### src/rtl/prewrapper_pkg.sv
// Shared constants for the AXI prewrapper controller and its opcode sequencer:
// controller state codes, opcodes, completion status codes and the sequencer FSM states.
package prewrapper_pkg;

    localparam logic [3:0] CS_IDLE       = 4'd0;
    localparam logic [3:0] CS_INPUT_RDY  = 4'd3;
    localparam logic [3:0] CS_OUTPUT_VAL = 4'd5;
    localparam logic [3:0] CS_SCAN_RD    = 4'd9;

    localparam logic [31:0] OP_NONE  = 32'd0;
    localparam logic [31:0] OP_INPUT = 32'd1;
    localparam logic [31:0] OP_RUN   = 32'd2;
    localparam logic [31:0] OP_ENDR  = 32'd3;
    localparam logic [31:0] OP_TEST  = 32'd4;
    localparam logic [31:0] OP_NEXT  = 32'd5;
    localparam logic [31:0] OP_ENDT  = 32'd6;

    localparam logic [1:0] DS_OK      = 2'd0;
    localparam logic [1:0] DS_TIMEOUT = 2'd1;

    typedef enum logic [3:0] {
        S_IDLE, S_INPUT, S_W_IRDY, S_RUN, S_W_OVAL, S_ENDR,
        S_TEST, S_W_SRD, S_NEXT, S_ENDT, S_W_IDLE, S_DONE
    } seq_state_e;

    // Every state drives one fixed opcode level.
    function automatic logic [31:0] state_opcode(input seq_state_e s);
        case (s)
            S_INPUT: return OP_INPUT;
            S_RUN:   return OP_RUN;
            S_ENDR:  return OP_ENDR;
            S_TEST:  return OP_TEST;
            S_NEXT:  return OP_NEXT;
            S_ENDT:  return OP_ENDT;
            default: return OP_NONE;
        endcase
    endfunction

endpackage

### src/rtl/prewrapper_seq_watchdog.sv
// Wait-state watchdog: counts enabled cycles, clears on request, flags the last allowed cycle.
module seq_watchdog #(
    parameter int unsigned P_LIMIT = 1024
) (
    input  logic clk_i,
    input  logic rst_ni,
    input  logic clr_i,
    input  logic en_i,
    output logic expired_o
);
    localparam int unsigned CW = (P_LIMIT > 2) ? $clog2(P_LIMIT) : 1;

    logic [CW-1:0] cnt_q;

    assign expired_o = en_i && (cnt_q == CW'(P_LIMIT - 1));

    always_ff @(posedge clk_i or negedge rst_ni) begin
        if (!rst_ni) begin
            cnt_q <= '0;
        end else if (clr_i) begin
            cnt_q <= '0;
        end else if (en_i && !expired_o) begin
            cnt_q <= cnt_q + CW'(1);
        end
    end

endmodule

### src/rtl/prewrapper_seq.sv
// Autonomous INPUT/RUN/ENDR and INPUT/TEST/NEXT.../ENDT opcode sequencer for the prewrapper controller.
// Define SEQ_TIMEOUT_EN to add the wait-state watchdog (and the P_TIMEOUT parameter).
module prewrapper_seq
    import prewrapper_pkg::*;
#(
    parameter int unsigned P_TICK_W = 16
`ifdef SEQ_TIMEOUT_EN
   ,parameter int unsigned P_TIMEOUT = 1024
`endif
) (
    input  logic                clk,
    input  logic                reset,
    input  logic                cmd_val,
    output logic                cmd_rdy,
    input  logic                cmd_mode,
    input  logic [P_TICK_W-1:0] cmd_ticks,
    output logic [31:0]         seq_opcode,
    input  logic [31:0]         ctrl_state,
    output logic                done_val,
    input  logic                done_ack,
    output logic [1:0]          done_status,
    output logic [P_TICK_W-1:0] tick_cnt,
    output logic                busy,
    output seq_state_e          dbg_state
);
    seq_state_e          state_q, state_d;
    logic                mode_q, mode_d;
    logic [P_TICK_W-1:0] ticks_q, ticks_d;
    logic [P_TICK_W-1:0] tick_q, tick_d;
    logic [31:0]         opcode_q;
    logic                cmd_rdy_q, done_val_q, busy_q;
    logic [3:0]          cs;
    logic [27:0]         unused_ctrl_hi;

    assign cs             = ctrl_state[3:0];
    assign unused_ctrl_hi = ctrl_state[31:4];

`ifdef SEQ_TIMEOUT_EN
    logic       wd_expired;
    logic [1:0] status_q, status_d;

    seq_watchdog #(.P_LIMIT(P_TIMEOUT)) u_watchdog (
        .clk_i     (clk),
        .rst_ni    (reset),
        .clr_i     (state_d != state_q),
        .en_i      (state_q != S_IDLE && state_q != S_DONE),
        .expired_o (wd_expired)
    );

    // Status is captured on entry to S_DONE and held until the host acknowledges.
    always_comb begin
        status_d = status_q;
        if (state_d != S_DONE)      status_d = DS_OK;
        else if (state_q != S_DONE) status_d = wd_expired ? DS_TIMEOUT : DS_OK;
    end

    assign done_status = status_q;
`else
    assign done_status = DS_OK;
`endif

    // Each opcode is held until the controller leaves the state it asked for.
    always_comb begin
        state_d = state_q;
        mode_d  = mode_q;
        ticks_d = ticks_q;
        tick_d  = tick_q;
        case (state_q)
            S_IDLE: if (cmd_val && cmd_rdy_q) begin
                mode_d  = cmd_mode;
                ticks_d = cmd_ticks;
                tick_d  = '0;
                state_d = S_INPUT;
            end
            S_INPUT:  if (cs != CS_IDLE)       state_d = S_W_IRDY;
            S_W_IRDY: if (cs == CS_INPUT_RDY)  state_d = mode_q ? S_TEST : S_RUN;
            S_RUN:    if (cs != CS_INPUT_RDY)  state_d = S_W_OVAL;
            S_W_OVAL: if (cs == CS_OUTPUT_VAL) state_d = S_ENDR;
            S_ENDR:   if (cs != CS_OUTPUT_VAL) state_d = S_W_IDLE;
            S_TEST:   if (cs != CS_INPUT_RDY)  state_d = S_W_SRD;
            S_W_SRD:  if (cs == CS_SCAN_RD)    state_d = (tick_q == ticks_q) ? S_ENDT : S_NEXT;
            S_NEXT: if (cs != CS_SCAN_RD) begin
                tick_d  = tick_q + P_TICK_W'(1);
                state_d = S_W_SRD;
            end
            S_ENDT:   if (cs != CS_SCAN_RD)    state_d = S_W_IDLE;
            S_W_IDLE: if (cs == CS_IDLE)       state_d = S_DONE;
            S_DONE:   if (done_ack)            state_d = S_IDLE;
            default:                           state_d = S_IDLE;
        endcase
`ifdef SEQ_TIMEOUT_EN
        if (wd_expired) begin
            state_d = S_DONE;
            tick_d  = tick_q;
        end
`endif
    end

    // Outputs are decoded from the next state so they change on the entry edge.
    always_ff @(posedge clk or negedge reset) begin
        if (!reset) begin
            state_q    <= S_IDLE;
            mode_q     <= 1'b0;
            ticks_q    <= '0;
            tick_q     <= '0;
            opcode_q   <= OP_NONE;
            cmd_rdy_q  <= 1'b1;
            done_val_q <= 1'b0;
            busy_q     <= 1'b0;
`ifdef SEQ_TIMEOUT_EN
            status_q   <= DS_OK;
`endif
        end else begin
            state_q    <= state_d;
            mode_q     <= mode_d;
            ticks_q    <= ticks_d;
            tick_q     <= tick_d;
            opcode_q   <= state_opcode(state_d);
            cmd_rdy_q  <= (state_d == S_IDLE);
            done_val_q <= (state_d == S_DONE);
            busy_q     <= (state_d != S_IDLE);
`ifdef SEQ_TIMEOUT_EN
            status_q   <= status_d;
`endif
        end
    end

    assign cmd_rdy    = cmd_rdy_q;
    assign seq_opcode = opcode_q;
    assign done_val   = done_val_q;
    assign tick_cnt   = tick_q;
    assign busy       = busy_q;
    assign dbg_state  = state_q;

endmodule
### config.mk
export PLATFORM = ihp-sg13g2
export DESIGN_NAME = prewrapper_seq
export DESIGN_NICKNAME = d
export VERILOG_FILES = /design/src/rtl/prewrapper_pkg.sv /design/src/rtl/prewrapper_seq_watchdog.sv /design/src/rtl/prewrapper_seq.sv
export SDC_FILE = /design/constraint.sdc
export NUM_CORES = 1
export LEC_CHECK = 0
export BUFFER_PORTS_ARGS = -buffer_cell sg13g2_buf_2
export CORE_UTILIZATION = 25
export DETAILED_ROUTE_END_ITERATION = 10
export GPL_TIMING_DRIVEN = 1
export HOLD_SLACK_MARGIN = 0.12
export SLEW_MARGIN = 20
export SYNTH_ARGS = -nofsm -noshare
export SYNTH_HDL_FRONTEND = slang
export SYNTH_SLANG_ARGS = --single-unit
### constraint.sdc
create_clock -name clk -period 1.7 [get_ports clk]
set_input_delay 0.17 -clock clk [delete_from_list [all_inputs] [get_ports clk]]
set_output_delay 0.17 -clock clk [all_outputs]
set_load 0.03 [all_outputs]
==> results of run 1 <==
==> sequential cells by signal, summed over array words and instances (netlist names) <==
name        count
mode_q          1
dbg_state       4
cmd_rdy         1
tick_cnt       16
seq_opcode      3
busy            1
ticks_q        16
done_val        1
==> worst register-to-register path, stage delays in order (launching register included) <==
cell and delay [ps]:
dfrbpq_1 260, nand2_1 140, nor4_1 330, nand2_1 270, nor4_2 180, xnor2_1 120
nor2_1 40
==> metrics by stage <==
stage | setup slack [ps] | util [%] | cell area (µm²) | hold WS, ps
6_report | 242.5 | 31.35 | 5358 | 134.5
5_1_grt | 155.0 | 31.35 | 5358 | 125.6
4_1_cts | 277.0 | 30.78 | 5260 | 121.7
3_5_place_dp | 289.7 | 28.90 | 4939 | 317.6
3_3_place_gp | 306.1 | 28.90 | 4939 | 311.6
2_1_floorplan | 429.6 | - | 4667 | 265.6
==> routing by layer <==
layer   up-vias  track usage (%)  part of all wire, %
Metal4        0                0                 0.69
Metal5        -                0                    0
Metal2      848            10.47                   51
Metal3       16            7.768                   48
Metal1     1048                -                    -
==> area by class of cell <==
cell class	instances	area, µm²
clock buffer	9	130.6
clock inverter	5	27.22
fill	1154	11730
inverter	10	54.43
multi-input combinational	173	1976
sequential	43	2107
tie	31	225.0
timing repair buffer	83	838.3
==> what timing repair did <==
item                                   CTS  global route
gates resized for setup                  0             0
hold buffers                            10             6
endpoints found under the hold margin   10             6
==> cells by family after synthesis <==
logic type	synth area share, %
flip-flops	47.35
multiplexers	6.933
XOR/XNOR	9.788
buffers and inverters	8.075
AO/OA/AOI/OAI	6.157
other	0.1631
AND/OR/NAND/NOR	21.53
==> layout by cell type, fill, tap and decap left out, drive strengths merged, types with 3 or more instances in the layout <==
master and n:
dlygate4sd3 16, tielo 31, xnor2 23, o21ai 12
nand3b 4, buf 76, nand2 15, nor2b 4
and2 4, nand4 8, inv 15, a21o 5
nor3 12, xor2 7, dfrbpq 43, mux2 17
nand2b 5, or3 3, nor4 6, nor2 27
nand3 5, a21oi 5
==> where the power goes <==
group	switching [mW]	internal, mW
registers	0.151	1.79
clock network	0.237	0.203
logic	0.509	0.431
==> how the worst max path moves through the flow <==
stage,startpoint,endpoint,slack [ps],cells past startpoint
floorplan,tick_cnt[0],tick_cnt[15],430,6
global placement,dbg_state[3],busy,310,7
detailed placement,dbg_state[3],busy,290,7
CTS,dbg_state[3],busy,280,7
global route,tick_cnt[1],tick_cnt[15],150,6
finish,tick_cnt[0],tick_cnt[15],240,6
==> results.md, run 1 <==
- Hold Path Class: in -> reg
- Count of different cell masters after synthesis: 36
- Max-fanout violation count: 0
- Die Span Y: between 150 and 200 µm
- Clk root buf: buf_4
- Post-synthesis sequential area ratio: between 40 and 50%
- Share of cells above drive strength 1: between 10% and 20%
- Post-synthesis cell count: about 270
- Setup Viol. Count Final: 0
- GRT Resource Usage Total: 4.494%
- Die area: approximately 0.028 mm²
- Syn_area_per_cell: 16.79 µm²
- Initial Util: a little over a quarter
- Port Buffers: 50
- Total gr overflow: 0
- Worst Path Buf+Inv: 0
- Clk buf depth: 2
- Largest net degree at the start of global routing: 9
- Vias in the first global route: around 2,100
- Pwr Total: 3.321 mW
- # IOs: 110
- Crit path max-delay cell type: nor4_1
- Main flop type after synthesis: dfrbpq_1
- Final Max Slew Viols: 0
- Outcome: finished, final reports clean
- Metal2 Wirelength: roughly 4700 µm
- Placer congestion estimate: 0.5257
- CTS Buf Count: 9
- Vias per cell: 5.401
- CP endpoint kind: flop
- List of most frequent post-synthesis cells: dfrbpq_1, buf_1, nor2_1
- Leak: 752.0 nW
- Metal4 wire length: 64 µm
- Max Clock Skew: roughly 4.4 ps
- Drt total wl: roughly 9300 µm
- Drt initial violations: roughly 110
- Clk Latency, worst-skew pair: about 240 ps
- Worst reg-to-reg path cell count: 6
- Reg-to-Reg End: tick_cnt[15]
- CP delay by family, top: simple AND/OR/NAND/NOR gates
- Worst EP required: ~1800 ps
- Drt wl/cell: around 26 µm
- #FFs+latches synth: 43
- Initial antenna violation count: 0
- Number of max-cap violations: 0
- Via count: 1,912
- Worst Max-Slew Pin Slew: 324.5 ps
- Mapped cell area: around 0.0044 mm²
- Startpoint Class: flop
- DP HPWL: around 7500 µm
- Hold Path Stages: 2
- TritonCTS clock tree: built
- FP Rows: 34
- Post-Place Cells: approximately 320
- 1st-pass router iterations: 6
- Slew HR: slightly below 90%
- TNS Setup: 0 ps
- Top achievable clock speed: slightly below 0.7 GHz
- DRC viols: 0
- Clock Sinks: 43
- Syn. warnings: 1
- Crit-path most repeated cell: nand2_1
- Arr. time, crit path: roughly 1600 ps
- Crit-path cells: nand2_1 > nor4_1 > nand2_1 > nor4_2 > xnor2_1 > nor2_1
- # diodes: 0
- Count leader, synth: dfrbpq_1
- Hold Vio Cnt, Final: 0
- Setup bufs post-CTS: 0
- First-pass GRT wire length: ~14,000 µm
- Final net count: approximately 400
- Fin crit period: ~1500 ps
- Max H-tree Level: 3
- Critical Path Max Stage Delay: between 300 and 400 ps
- Worst hold start: cmd_ticks[11]
- Die X: 168.4 µm
- Top cells by area, synth: dfrbpq_1, xnor2_1, mux2_1
- Maximum vdd drop: approximately 3.4 mV
- Pwr Density: ~620 mW/mm²
- Origin of the critical flop-to-flop path: tick_cnt[0]
- Reg2Reg Setup Slack: around 240 ps
- RSZ-0062 raised after global routing: false
- Metal3 wire len: 4492 µm
- Worst Hold End: ticks_q[11]
- N_taps: 0
- Core area: around 0.017 mm²
- Layout area overhead: 20.43%
- Top cell type's share of synthesized area: between 40 and 50%
- Area leader, netlist: dfrbpq_1
- Share of the clock period used by the worst path: 85.73%
- Critical path class: reg -> reg
- Post-DRT Antenna Nets: 0
- Post-route insts no fill: 354
- Reg clk slew, reported paths: ~40 ps
- Crit-path max FO: 7
No activity file was read; power rests on OpenSTA's default activity.
==> run 2: changes to the inputs <==
Settings changed: CELL_PAD_IN_SITES_DETAIL_PLACEMENT set to 0, CELL_PAD_IN_SITES_GLOBAL_PLACEMENT set to 1, PLACE_DENSITY_LB_ADDON set to 0.1.
==> results.md, run 2 (synthesized netlist as in run 1, its figures left out) <==
- Fin crit period: ~1400 ps
- Vias in the first global route: around 2,200
- Hold Vio Cnt, Final: 0
- Grt Metal4 use: 0%
- Critical path class: reg -> reg
- Total gr overflow: 0
- Fill cells: around 1,200
- Origin of the critical flop-to-flop path: dbg_state[1]
- FP Rows: 34
- Layout area overhead: 21.13%
- Drt wl/cell: 27.28 µm
- Slew HR: between 80% and 90%
- DRC viols: 0
- Crit-path max FO: 7
- Die area: approximately 0.028 mm²
- Core area: around 0.017 mm²
- Max-fanout violation count: 0
- Post-route insts no fill: roughly 360
- Largest net degree at the start of global routing: 9
- Busiest grt layer: Metal2
- Net switching fraction of the power: between 20% and 30%
- Max Clock Skew: 6.147 ps
- Clock Sinks: between 40 and 50
- Cts hold-fix bufs: 14
- Metal4 wire length: between 50 and 60 µm
- Die X: ~170 µm
- TNS Setup: 0 ps
- Pwr Total: 3.322 mW
- 1st-pass router iterations: 4
- TritonCTS clock tree: built
- Port Buffers: 50
- Crit-path cells: buf_1 > nand3b_1 > nor3_1 > and4_1 > a22oi_1 > nand4_1 > or4_1
- Most frequent cells in the layout: buf_2, dfrbpq_1, tielo
- CP endpoint kind: flop
- CP delay by family, top: simple AND/OR/NAND/NOR gates
- GRT Resource Usage Total: under 10%
- Worst setup margin: approximately 310 ps
- DP HPWL: around 8000 µm
- Crit path max-delay cell type: dfrbpq_1
- Clk buf depth: 2
- Leak: 746.2 nW
- Vias per cell: about 5.3
- Metal2 Wirelength: approximately 5200 µm
- Share of cells above drive strength 1: between 10% and 20%
- Switching Power: a little under 900 µW
- Placed inst area: 0.004970 mm²
- Setup Viol. Count Final: 0
- CTS resizes: 0
- Critical Path Max Stage Delay: roughly 280 ps
- CTS Buf Count: 9
- Outcome: finished, final reports clean
- Metal3 GRT Util: 7.927%
- Drt total wl: roughly 9800 µm
- Worst EP required: 1810 ps
- Clk Latency, worst-skew pair: between 200 and 250 ps
- Post-Place Cells: 328
- N_taps: 0
- Internal cell power: about 2.4 mW
- Initial antenna violation count: 0
- Clk root buf: buf_4
- First-pass GRT wire length: around 15,000 µm
- Via count: approximately 1,900
- # diodes: 0
- Hold Path Class: in -> reg
- Comb power frac: between 20 and 30%
- Top achievable clock speed: approximately 0.7 GHz
- Commonest non-fill, non-tap cell in the layout: buf_2
- Pwr Density: 616.5 mW/mm²
- Metal3 wire len: between 4000 and 5000 µm
- Final Max Slew Viols: 0
- Share of the clock period used by the worst path: just over 80%
- Final net count: a little over 400
- Arr. time, crit path: about 1500 ps
- Max H-tree Level: 3
- Worst hold start: cmd_ticks[11]
- Reg clk slew, reported paths: 50 ps
- RSZ-0062 raised after global routing: false
- Initial Util: between 20% and 30%
- Number of max-cap violations: 0
- DP Worst Slack: between 200 and 300 ps
- Drt initial violations: 76
- Grt Metal2 use: 12.30%
- Die Span Y: between 150 and 200 µm
- Worst Max-Slew Pin Slew: roughly 270 ps
- Finished layout cell area: around 0.0054 mm²
- Sequential group share of total power: roughly three fifths
- Setup crit start: dbg_state[1]
- Placer congestion estimate: about 0.48
- Startpoint Class: flop
- Post-DRT Antenna Nets: 0
- # IOs: 110
- Worst Path Buf+Inv: 1
- Maximum vdd drop: 2.498 mV
- Setup bufs post-CTS: 0
- Clock power frac: 13.4%
[run 2: path summary, 6_finish.rpt]
path / end / slack, ps / cells after the start
min in group asynchronous: tick_cnt[7] / 160 / 1
setup reg to reg: cmd_rdy / 310 / 7
hold reg to reg: mode_q / 330 / 2
max in group asynchronous: cmd_rdy / 1110 / 3
setup / recovery: cmd_rdy / 310 / 7
hold / removal: ticks_q[11] / 150 / 2
[run 2: area by class of cell]
cell class / instances / area (µm²) / area share (%)
flip-flops and latches: 43 / 2107 / 39.09
multi-input cells: 173 / 1976 / 36.67
repair buffers: 87 / 869.1 / 16.13
tie cells: 31 / 225.0 / 4.175
clock buffers: 9 / 130.6 / 2.424
inverters: 10 / 54.43 / 1.010
clock inverters: 5 / 27.22 / 0.5051
[run 2: metal layers]
metal | up-vias | share of wire, %
Metal3 | 21 | 46
Metal4 | 0 | 0.57
Metal1 | 1061 | -
Metal2 | 826 | 54
Metal5 | - | 0
[run 2: stage by stage]
| stage | utilization [%] | hold WS, ps |
|---|---|---|
| after global placement | 29.08 | 317.0 |
| final | 31.54 | 147.3 |
| after floorplan | - | 265.6 |
| after detailed placement | 29.08 | 318.4 |
| after global routing | 31.54 | 125.2 |
| after CTS | 31.34 | 123.1 |
[run 2: power by group through the flow]
stage	clock network (mW)	registers [mW]	logic, mW
6_report	0.444	1.93	0.945
5_1_grt	0.512	1.97	1.06
4_1_cts	0.466	1.94	0.962
3_5_place_dp	0	1.96	0.937
3_3_place_gp	0	1.96	0.945
2_1_floorplan	0	2.00	0.628
[run 2: worst reg2reg max path, stage delays in order (launching register included)]
cell and delay, ps:
dfrbpq_1 280, buf_1 160, nand3b_1 120, nor3_1 210, and4_1 200, a22oi_1 80, nand4_1 100, or4_1 120
